--- src/rtl/backlight_duty_ctrl_if.sv ---
// Host-side bundle for the backlight brightness controller:
// target writes and activity in, duty and status out.
interface backlight_duty_ctrl_if;
    logic       wr_en;
    logic [4:0] wr_data;
    logic       activity;
    logic [4:0] Duty_Val;
    logic       fading;
    logic       dimmed;

    modport master (
        output wr_en,
        output wr_data,
        output activity,
        input  Duty_Val,
        input  fading,
        input  dimmed
    );

    modport slave (
        input  wr_en,
        input  wr_data,
        input  activity,
        output Duty_Val,
        output fading,
        output dimmed
    );
endinterface

--- src/rtl/backlight_duty_ctrl.sv ---
// Backlight brightness slew controller: fades the PWM duty toward a
// host target one LSB per step tick and auto-dims after inactivity.
module backlight_duty_ctrl #(
    parameter int STEP_DIV     = 1024,
    parameter int IDLE_TICKS   = 4096,
    parameter int DIM_LEVEL    = 4,
    parameter int DEFAULT_DUTY = 16
) (
    input  logic                  CLK,
    input  logic                  RST,
    backlight_duty_ctrl_if.slave  bus
);

    localparam logic [15:0] PRESC_MAX = 16'(STEP_DIV - 1);
    localparam logic [15:0] IDLE_MAX  = 16'(IDLE_TICKS - 1);
    localparam logic        IDLE_EN   = (IDLE_TICKS != 0);
    localparam logic [4:0]  DIM_L     = 5'(DIM_LEVEL);
    localparam logic [4:0]  DEF_D     = 5'(DEFAULT_DUTY);

    localparam logic [0:0] ST_ACTIVE = 1'b0;
    localparam logic [0:0] ST_DIMMED = 1'b1;

    logic [15:0] presc;
    logic [15:0] idle_cnt;
    logic [15:0] idle_nxt;
    logic [4:0]  target;
    logic [4:0]  target_nxt;
    logic [4:0]  duty;
    logic [4:0]  duty_nxt;
    logic [4:0]  eff;
    logic [4:0]  eff_nxt;
    logic [0:0]  state;
    logic [0:0]  state_nxt;
    logic        fading_q;
    logic        tick;
    logic        wake;

    assign tick = (presc == PRESC_MAX);
    assign wake = bus.activity | bus.wr_en;

    assign eff = (state == ST_DIMMED && target > DIM_L) ? DIM_L : target;
    assign eff_nxt = (state_nxt == ST_DIMMED && target_nxt > DIM_L)
                   ? DIM_L : target_nxt;

    assign bus.Duty_Val = duty;
    assign bus.fading   = fading_q;
    assign bus.dimmed   = (state == ST_DIMMED);

    // Next-state logic: target load, one-LSB fade step, idle/dim FSM.
    always_comb begin
        target_nxt = bus.wr_en ? bus.wr_data : target;
        duty_nxt   = duty;
        state_nxt  = state;
        idle_nxt   = idle_cnt;

        if (tick && duty < eff) begin
            duty_nxt = duty + 5'd1;
        end else if (tick && duty > eff) begin
            duty_nxt = duty - 5'd1;
        end

        if (wake) begin
            idle_nxt  = 16'd0;
            state_nxt = ST_ACTIVE;
        end else if (state == ST_ACTIVE && tick) begin
            if (IDLE_EN && idle_cnt == IDLE_MAX) begin
                state_nxt = ST_DIMMED;
            end else begin
                idle_nxt = idle_cnt + 16'd1;
            end
        end
    end

    // Register update; reset overrides every same-cycle event.
    always_ff @(posedge CLK) begin
        if (RST) begin
            presc    <= 16'd0;
            idle_cnt <= 16'd0;
            target   <= DEF_D;
            duty     <= 5'd0;
            state    <= ST_ACTIVE;
            fading_q <= 1'b0;
        end else begin
            presc    <= tick ? 16'd0 : presc + 16'd1;
            idle_cnt <= idle_nxt;
            target   <= target_nxt;
            duty     <= duty_nxt;
            state    <= state_nxt;
            fading_q <= (duty_nxt != eff_nxt);
        end
    end

endmodule

--- src/flat_wrapper.sv ---
// flat-port wrapper written by rule: the top's interface ports become plain ports
module backlight_duty_ctrl_flat 
#(
    parameter int STEP_DIV     = 1024,
    parameter int IDLE_TICKS   = 4096,
    parameter int DIM_LEVEL    = 4,
    parameter int DEFAULT_DUTY = 16
)
  (CLK, RST, bus_wr_en, bus_wr_data, bus_activity, bus_Duty_Val, bus_fading, bus_dimmed);
  backlight_duty_ctrl_if bus_i ();
  input  logic CLK;
  input  logic RST;
  input wire logic [$bits(bus_i.wr_en)-1:0] bus_wr_en;
  input wire logic [$bits(bus_i.wr_data)-1:0] bus_wr_data;
  input wire logic [$bits(bus_i.activity)-1:0] bus_activity;
  output wire logic [$bits(bus_i.Duty_Val)-1:0] bus_Duty_Val;
  output wire logic [$bits(bus_i.fading)-1:0] bus_fading;
  output wire logic [$bits(bus_i.dimmed)-1:0] bus_dimmed;
  assign bus_i.wr_en = bus_wr_en;
  assign bus_i.wr_data = bus_wr_data;
  assign bus_i.activity = bus_activity;
  assign bus_Duty_Val = bus_i.Duty_Val;
  assign bus_fading = bus_i.fading;
  assign bus_dimmed = bus_i.dimmed;
  backlight_duty_ctrl #(.STEP_DIV(STEP_DIV), .IDLE_TICKS(IDLE_TICKS), .DIM_LEVEL(DIM_LEVEL), .DEFAULT_DUTY(DEFAULT_DUTY)) u_core (.CLK(CLK), .RST(RST), .bus(bus_i));
endmodule
--- config.mk ---
export PLATFORM = asap7
export DESIGN_NAME = backlight_duty_ctrl_flat
export DESIGN_NICKNAME = d
export VERILOG_FILES = /design/src/rtl/backlight_duty_ctrl_if.sv /design/src/rtl/backlight_duty_ctrl.sv /design/src/flat_wrapper.sv
export SDC_FILE = /design/constraint.sdc
export NUM_CORES = 1
export LEC_CHECK = 0
export ABC_AREA = 1
export BUFFER_PORTS_ARGS = -buffer_cell BUFx2_ASAP7_75t_R
export CAP_MARGIN = 20
export CORE_ASPECT_RATIO = 1.1
export CORE_MARGIN = 1
export CORE_UTILIZATION = 45
export CORNER = BC
export DETAILED_ROUTE_END_ITERATION = 10
export PLACE_DENSITY = 0.66
export SLEW_MARGIN = 10
export SYNTH_ARGS = -nofsm -noshare
export SYNTH_HDL_FRONTEND = slang
export SYNTH_SLANG_ARGS = --single-unit
--- constraint.sdc ---
# times in ps, capacitances in fF
create_clock -name CLK -period 260 [get_ports CLK]
set_input_delay 26 -clock CLK [delete_from_list [all_inputs] [get_ports CLK]]
set_output_delay 26 -clock CLK [all_outputs]
set_load 10 [all_outputs]
## Word level (Yosys, flattened, before mapping)

Index checks and enable logic that the tools add are counted.
W data, S select, Z words.

- Register bits: 44
- Bits in latches: 0
- RAM bits: 0
- Memory bits (read-only): 0
- Input bits: 9
- Output and inout port bits: 7
- Memories: 0

- $add $sub $neg: 4
- Multiply operators: 0
- Div/mod/pow operators: 0
- Order comparisons: 4
- Equal/unequal tests: 3
- Shift operators: 0
- Muxes and demuxes: 8
- Bitwise operators: 3
- Reduce and logical (&&, ||, !) cells: 8

Operator list:

| cell | count |
|---|---|
| $add A16 B1 Y16 const B | 2 |
| $mux W5 | 5 |
| $eq A16 B10 Y1 const B | 1 |
| $eq A16 B12 Y1 const B | 1 |
| $gt A5 B3 Y1 const B | 2 |
| $add A5 B1 Y5 const B | 1 |
| $gt A5 B5 Y1 | 1 |
| $logic_and A1 B1 Y1 | 5 |
| $lt A5 B5 Y1 | 1 |
| $ne A5 B5 Y1 | 1 |
| $sub A5 B1 Y5 const B | 1 |
| $reduce_or A2 Y1 | 2 |
| $mux W1 | 3 |
| $not A1 Y1 | 2 |
| $reduce_and A2 Y1 | 1 |
| $or A1 B1 Y1 | 1 |

## Longest topological paths before layout

Gate-level depths: netlist of the first run.

- Depth after elaboration: 8
- Mapped depth: 17

## Worst setup path before layout of the first run

OpenSTA, ideal clock, no wires.

- Path kind: register to register
- From: register u_core.duty[3], in the netlist u_core.bus.Duty_Val[3]
- To: register u_core.fading_q, in the netlist u_core.bus.fading
- Arrival: 267.3 ps
- Data required time: 244.7 ps
- Path slack: -22.6 ps
- Stages on the path, launching flop included: 12
- Clock period less this slack: 282.6 ps
- Cells stage by stage: DFFHQNx1 -> INVx2 -> XOR2x2 -> NAND2x1 -> NOR2x1 -> AOI21x1 -> NAND3x2 -> XOR2x2 -> NAND2x2 -> XOR2x1 -> XNOR2x1 -> AOI21x1

- Longest elaborated chain between the ends: 5

Ends and longest elaborated chain:

| element | line | RTL |
|---|---|---|
| start, declared | backlight_duty_ctrl.sv:28 | `logic [4:0] duty;` |
| start signal, assigned | backlight_duty_ctrl.sv:87 | `duty <= duty_nxt;` |
| $gt A5 B5 Y1 | backlight_duty_ctrl.sv:58 | `end else if (tick && duty > eff) begin` |
| $logic_and A1 B1 Y1 | backlight_duty_ctrl.sv:58 |  |
| $mux W5 | backlight_duty_ctrl.sv:58 |  |
| $mux W5 * | backlight_duty_ctrl.sv:56 | `if (tick && duty < eff) begin` |
| $ne A5 B5 Y1 * | backlight_duty_ctrl.sv:89 | `fading_q <= (duty_nxt != eff_nxt);` |
| end signal, assigned | backlight_duty_ctrl.sv:89 |  |
| end, declared | backlight_duty_ctrl.sv:34 | `logic fading_q;` |

Every way passes the cells marked *; elsewhere a longest branch is shown, timed or not.
A chain may end at the register's enable or synchronous reset.

## Final worst setup path of the first run

- From: register u_core.state, in the netlist u_core.bus.dimmed
- To: register u_core.fading_q, in the netlist u_core.bus.fading

- Longest elaborated chain between the ends: 7

Ends and longest elaborated chain:

| element | line | RTL |
|---|---|---|
| start, declared | backlight_duty_ctrl.sv:32 | `logic [0:0] state;` |
| start signal, assigned | backlight_duty_ctrl.sv:88 | `state <= state_nxt;` |
| $logic_and A1 B1 Y1 / $not A1 Y1 (equally long branches) | backlight_duty_ctrl.sv:41, backlight_duty_ctrl.sv:65 |  |
| $mux W5 / $logic_and A1 B1 Y1 (equally long branches) | backlight_duty_ctrl.sv:41, backlight_duty_ctrl.sv:65 |  |
| $gt A5 B5 Y1 / $mux W1 (equally long branches) | backlight_duty_ctrl.sv:58, backlight_duty_ctrl.sv:65 |  |
| $logic_and A1 B1 Y1 / $mux W1 (equally long branches) | backlight_duty_ctrl.sv:58, backlight_duty_ctrl.sv:62 |  |
| $mux W5 / $logic_and A1 B1 Y1 (equally long branches) | backlight_duty_ctrl.sv:58, backlight_duty_ctrl.sv:42 |  |
| $mux W5, on equally long branches | backlight_duty_ctrl.sv:56, backlight_duty_ctrl.sv:43 |  |
| $ne A5 B5 Y1 * | backlight_duty_ctrl.sv:89 |  |

Marks and branches as above.

==> results of run 1 <==
path summary, 6_finish.rpt:
check / startpoint / slack [ps] / cells past startpoint / to
max reg2reg: u_core.bus.dimmed / -14 / 13 / u_core.bus.fading
max: u_core.bus.dimmed / -14 / 13 / u_core.bus.fading
min reg2reg: u_core.idle_cnt[8] / 41 / 1 / u_core.idle_cnt[8]
min: RST / 3 / 2 / u_core.bus.fading
timing repair:
item                                    in CTS  in global routing
gates resized for setup                      0                  7
setup buffers                                0                  7
endpoints found under the setup margin       2                  9
pin swaps                                    0                  3
gates cloned                                 0                  0
hold buffers                                 0                  0
state kept, by name (all words and copies together) (netlist names):
signal,cells
u_core.idle_cnt,16
u_core.presc,16
u_core.bus.Duty_Val,5
u_core.target,5
u_core.bus.dimmed,1
u_core.bus.fading,1
synth_stat cells (3+ instances only):
master	n
AND2x2	15
AND3x1	32
AND4x1	5
AO21x1	19
AOI21x1	18
BUFx2	5
BUFx6f	3
DFFHQNx1	44
INVx1	61
INVx2	6
NAND2x1	41
NAND3x1	10
NAND3x2	4
NOR2x1	31
NOR2x2	4
OA21x2	19
OAI21x1	13
XOR2x2	4
cell families (layout without fill, tap and decap cells):
| logic type | after synthesis | count (layout) | synth area share |
|---|---|---|---|
| flip-flops | 44 | 44 | 0.309 |
| buffers and inverters | 77 | 126 | 0.0998 |
| AO/OA/AOI/OAI | 74 | 74 | 0.193 |
| AND/OR/NAND/NOR | 148 | 148 | 0.366 |
| XOR/XNOR | 8 | 8 | 0.0316 |
power groups by stage:
stage	logic [mW]	registers [mW]	clock network, mW
floorplan	0.0455	0.271	0
global placement	0.0547	0.270	0
detailed placement	0.0550	0.270	0
CTS	0.0552	0.260	0.179
global route	0.0594	0.260	0.185
finish	0.0565	0.260	0.175
metal layers:
layer	wire length [microns]	vias to the layer above	track usage
M1	-	1203	-
M2	277	1463	0.146
M3	324	91	0.126
M4	34	18	0.0151
M5	19	0	0.0214
M6	0	0	0
M7	0	-	0
per-stage QoR:
| stage | util | power (mW) |
|---|---|---|
| after CTS | 0.520 | 0.494 |
| after detailed placement | 0.509 | 0.325 |
| after global placement | 0.509 | 0.324 |
| final | 0.531 | 0.491 |
| after floorplan | - | 0.316 |
| after global routing | 0.531 | 0.505 |
area by class of cell:
class                           instances  share of cell area
Sequential cell                        44               0.266
Timing Repair Buffer                   50              0.0895
Inverter                               68              0.0675
Multi-Input combinational cell        230               0.512
Tap cell                               74              0.0446
Clock buffer                            8              0.0205
==> summary.md, run 1 <==
| Metric | Value |
|---|---|
| Asr flop ratio synth | 0 |
| Pwr Density | 10,200 nW/um^2 |
| Crit path DAT | 303 ps |
| Skew-Pair Late Insertion Delay | roughly 40 ps |
| Slowest Stage Delay on Critical Path | ~45 ps |
| Number of global-route vias before repair | ~2,700 |
| Placement Cell Area | 46.4 sq um |
| Number of sinks on the clock net | 44 |
| Final Skew | 4.23 ps |
| Max-slew headroom | 0.829 |
| Flop pwr share | 0.528 |
| Dominant cells by area after synthesis | DFFHQNx1, NAND2x1, AND3x1 |
| Routed vias/inst | 5.85 |
| Layout cell share with drive strength beyond 1 | 0.318 |
| H-Tree Depth | 2 |
| Routed len/inst | 1.38 microns |
| Design area | 48.4 sq um |
| Most common cell after layout, fill and taps aside | INVx1 |
| Antenna viol nets, final | 0 |
| DP Wirelength | 534 microns |
| Commonest non-fill, non-tap cells in the layout | INVx1, DFFHQNx1, NAND2x1, BUFx3 |
| Hold Slack | between 2 and 3 ps |
| Overflow left after global routing | 0 |
| CTS Buf Count | 5 |
| RD Place Congestion | 0.545 |
| Tcrit/Tclk final | 1.05 |
| Failing checks | negative setup slack |
| Outcome | complete, but fails checks |
| Nets | 408 |
| Area of the multi-input gates | 24.8 sq um |
| Area grow syn2layout | 16.6% |
| Synth unique cells | 31 |
| CTS tree | done |
| Ports | 16 |
| Internal | 0.371 mW |
| P_sw | between 0.1 and 0.15 mW |
| Period minus WS final | roughly 270 ps |
| FMAX | 3650 MHz |
| All-Layer GR Usage | 0.0634 |
| CP Data Required Time | 289 ps |
| Clk slew on worst S/H paths | about 31 ps |
| Largest net degree at the start of global routing | 14 |
| VDD IR max | 3240 uV |
| Worst setup margin | -14.2 ps |
| CP delay by family, top | simple AND/OR/NAND/NOR gates |
| Endpoints failing hold | 0 |
| Initial Util | 0.455 |
| Final slew viol count | 0 |
| DR pass1 iterations | 4 |
| Initial DRC count | 37 |
| Worst-path maximum fanout | 6 |
| Final wirelength | 655 microns |
| Combinational share of power | 0.115 |
| Finished Layout Cells | 474 |
| Diodes inserted | 0 |
| Max_cap viols | 0 |
| RSZ-0062 raised after global routing | yes |
| Most frequent CP cell | OAI21x1 |
| I/O Buffers | 15 |
| Die ar. | 135 sq um |
| Synth Instances | 351 |
| Top FF cell, synth | DFFHQNx1 |
| Critical path class | reg -> reg |
| Buffers plus inverters on the worst setup path | 2 |
| Clock buffer depth | 2 |
| Pleak | 33.1 nW |
| Clk network pwr share | 0.357 |
| Synth Warn # | 1 |
| Residual DRC | 0 |
| Placed Cells | 459 |
| # rows | 37 |
| Die H | 12.1 microns |
| First-pass GRT wire length | 1130 microns |
| Post-synthesis average cell area | 0.118 sq um |
| Synth top area share | 0.309 |
| Root Driver | BUFx2 |
| Syn nets | 360 |
| Seq/Total Area, Yosys | 0.309 |
| Pre-CTS setup slack | -8.51 ps |
| Hold Path Class | in -> reg |
| Via count | approximately 2,800 |
| Cell taking the most area after synthesis | DFFHQNx1 |
| Post-Syn Area | 41.5 sq um |
| Aggregate negative setup slack | -14.3 ps |
| Storage cell area | 12.9 sq um |
| Core ar. | 91.2 sq um |
| Critical-path top delay cell | DFFHQNx1 |
| Setup violators final | 2 |
| Cell chain of the critical path | BUFx6f, INVx8, OAI21x1, NAND2x1, NOR2x1, NOR2x2, NAND3x2, OAI21x1, XOR2x2, XNOR2x2, OAI21x1, NOR2x1, AOI21x1 |
| Layout fillers | just over 500 |
| Worst-margin pin slew | about 55 ps |
| Crit end category | flop |
| Sw Ratio | 0.244 |
| Startpoint class of the critical path | flop |
| Die width | ~11 microns |
| Flops & latches, synth | 44 |
Note: power is estimated with default switching activity, not from simulation.
==> run 2: changes to the inputs <==
BUFFER_PORTS_ARGS = -buffer_cell BUFx3_ASAP7_75t_R   (was -buffer_cell BUFx2_ASAP7_75t_R)
==> run 2 against run 1 <==
  * The flow still finishes with violations (negative setup slack)
  * Worst setup slack improved by 6.3 ps
  * Global-route usage about the same
  * Combinational power rose by 3.5%
  * Clock skew is 0.21 ps lower
  * Hold slack improved by 0.24 ps
  * Count of clock-buffer cells in the layout is the same
  * Final cell count is the same
  * Sequential power hardly changed
  * Clock power grew 30%
  * Sequential cell count is the same
  * Critical path type unchanged
  * Critical endpoint unchanged
==> summary.md, run 2 (same netlist as run 1, synthesis figures left out) <==
| Metric | Value |
|---|---|
| Layout fillers | 486 (-4.3%) |
| Worst-path maximum fanout | 6 (unchanged) |
| Routed vias/inst | 5.91 (+1.0%) |
| Number of sinks on the clock net | 44 (unchanged) |
| Most common cell after layout, fill and taps aside | INVx1 |
| Final wirelength | 641 microns (-2.1%) |
| Aggregate negative setup slack | -7.92 ps (+6.37 ps) |
| Area of the multi-input gates | 24.7 sq um (-0.47%) |
| Crit path DAT | 300 ps (-4 ps) |
| Largest net degree at the start of global routing | 15 (+1) |
| Reg2reg setup slack | -8 ps (+6 ps) |
| Diodes inserted | 0 (unchanged) |
| WL M4 | 27 microns (-21%) |
| Number of global-route vias before repair | 2,678 (+0.075%) |
| Tcrit/Tclk final | 1.03 (-0.0243) |
| Failing checks | negative setup slack |
| Biggest regs | u_core.idle_cnt x16, u_core.presc x16 |
| Initial DRC count | 33 (-11%) |
| Overflow left after global routing | 0 (unchanged) |
| Hold depth | 3 (+1) |
| Worst setup margin | -7.92 ps (+6.31 ps) |
| Placed Cells | 460 (+0.22%) |
| Design area | 48.8 sq um (+0.78%) |
| Worst r2r src | u_core.bus.dimmed |
| Core ar. | 91.2 sq um (unchanged) |
| First-pass GRT wire length | 1130 microns (+0.53%) |
| Worst Reg-to-Reg Cells | 13 (unchanged) |
| Final Util | 0.535 (+0.00416) |
| Routed len/inst | 1.35 microns (-2.1%) |
| VDD IR max | 4730 uV (+46%) |
| Critical path class | reg -> reg |
| Hold Path Class | in -> reg |
| Commonest non-fill, non-tap cells in the layout | INVx1, BUFx3, DFFHQNx1, NAND2x1, AND3x1 |
| Nets | 408 (unchanged) |
| CP Data Required Time | 292 ps (+3 ps) |
| Period minus WS final | 268 ps (-6.31 ps) |
| CTS Buf Count | 5 (unchanged) |
| Clock buffer depth | 2 (unchanged) |
| DP Wirelength | 518 microns (-3.0%) |
| Reg2Reg Capture Point | u_core.bus.fading |
| Startpoint class of the critical path | flop |
| I/O Buffers | 15 (unchanged) |
| Endpoints failing hold | 0 (unchanged) |
| Final slew viol count | 0 (unchanged) |
| Pwr Density | 11,200 nW/um^2 (+10%) |
| Finished Layout Cells | 474 (unchanged) |
| Ports | 16 (unchanged) |
| Root Driver | BUFx2 |
| Pleak | 33.5 nW (+1.4%) |
| Final Skew | 4.02 ps (-0.214 ps) |
| Antenna viol nets, final | 0 (unchanged) |
| Setup violators final | 1 (-1) |
| Die ar. | 135 sq um (unchanged) |
| # rows | 37 (unchanged) |
| Layout cell share with drive strength beyond 1 | 0.315 (-0.00250) |
| RD Place Congestion | 0.549 (+0.57%) |
| Clk slew on worst S/H paths | 31 ps (about the same) |
| Worst-margin pin slew | 51.1 ps (-3.56 ps) |
| FMAX | 3730 MHz (+2.4%) |
| H-Tree Depth | 2 (unchanged) |
| Storage cell area | 12.9 sq um (unchanged) |
| Skew-Pair Late Insertion Delay | 42 ps (about the same) |
| CTS tree | done |
| M3 Wirelength | 327 microns (+0.93%) |
| Die H | 12.1 microns (unchanged) |
| RSZ-0062 raised after global routing | yes |
| Initial Util | 0.455 (unchanged) |
| All-Layer GR Usage | 0.0636 (+0.000294) |
| Worst setup endpoint | u_core.bus.fading |
| Via count | 2,803 (+1.0%) |
| Placement Cell Area | 46.7 sq um (+0.66%) |
| Area grow syn2layout | 17.5% |
| CP Launch Point | u_core.bus.dimmed |
| Max_cap viols | 0 (unchanged) |
| Die width | 11.2 microns (unchanged) |
| Residual DRC | 0 (unchanged) |
| DR pass1 iterations | 2 (-2) |
| Max-slew headroom | 0.840 (+0.0111) |
| Outcome | complete, but fails checks |
| Crit end category | flop |
| DRT M2 WL | 268 microns (-3.2%) |
| Total power | 0.546 mW (+11%) |
## run 2: stage by stage
step	hold WS, ps	worst slack [ps]
final	3.22	-7.92
after global routing	0.516	-19.4
after CTS	1.79	-6.91
after detailed placement	40.5	-3.55
after global placement	40.4	-2.44
after floorplan	39.1	-6.58
## run 2: per-layer routing
layer  GRT usage  vias to the layer above  part of all wire
M6             0                        0                 0
M3         0.133                       80              0.51
M4        0.0163                       22             0.042
M7             0                        -                 0
M5        0.0195                        0             0.028
M1             -                     1203                 -
M2         0.140                     1498              0.42
## run 2: timing repair
| item | in CTS | in global routing |
|---|---|---|
| setup endpoints to repair | 3 | 6 |
| resized for setup | 0 | 5 |
| pin swaps | 1 | 1 |
| hold endpoints to repair | 6 | 0 |
| hold buffers | 2 | 0 |
| setup buffers | 1 | 3 |
## run 2: area by class of cell
type / count / area share
Clock buffer: 8 / 0.0278
Multi-Input combinational cell: 230 / 0.506
Tap cell: 74 / 0.0443
Sequential cell: 44 / 0.264
Timing Repair Buffer: 50 / 0.0915
Inverter: 68 / 0.0670
## run 2: how the worst min path moves through the flow
stage | from | end | slack [ps]
2_1_floorplan | RST | u_core.bus.fading | 39
3_3_place_gp | u_core.idle_cnt[8] | u_core.idle_cnt[8] | 40
3_5_place_dp | u_core.idle_cnt[8] | u_core.idle_cnt[8] | 40
4_1_cts | RST | u_core.bus.Duty_Val[0] | 2
5_1_grt | RST | u_core.bus.Duty_Val[0] | 0.5
6_report | RST | u_core.bus.Duty_Val[0] | 3
## run 2: power by group
group | switching, mW | internal [mW] | total, mW
Combinational | 0.0335 | 0.0250 | 0.0585
Clock | 0.0900 | 0.138 | 0.228
Sequential | 0.00275 | 0.257 | 0.260
## run 2: worst max-delay path, cell delays in order (launching register included)
cell and delay [ps]:
DFFHQNx1 42, BUFx6f 18, INVx8 7, OAI21x1 21
NAND2x1 18, NOR2x1 14, NOR2x2 13, NAND3x2 14
OAI21x1 22, XOR2x2 32, XNOR2x2 26, OAI21x1 6
NOR2x1 11, AOI21x1 9
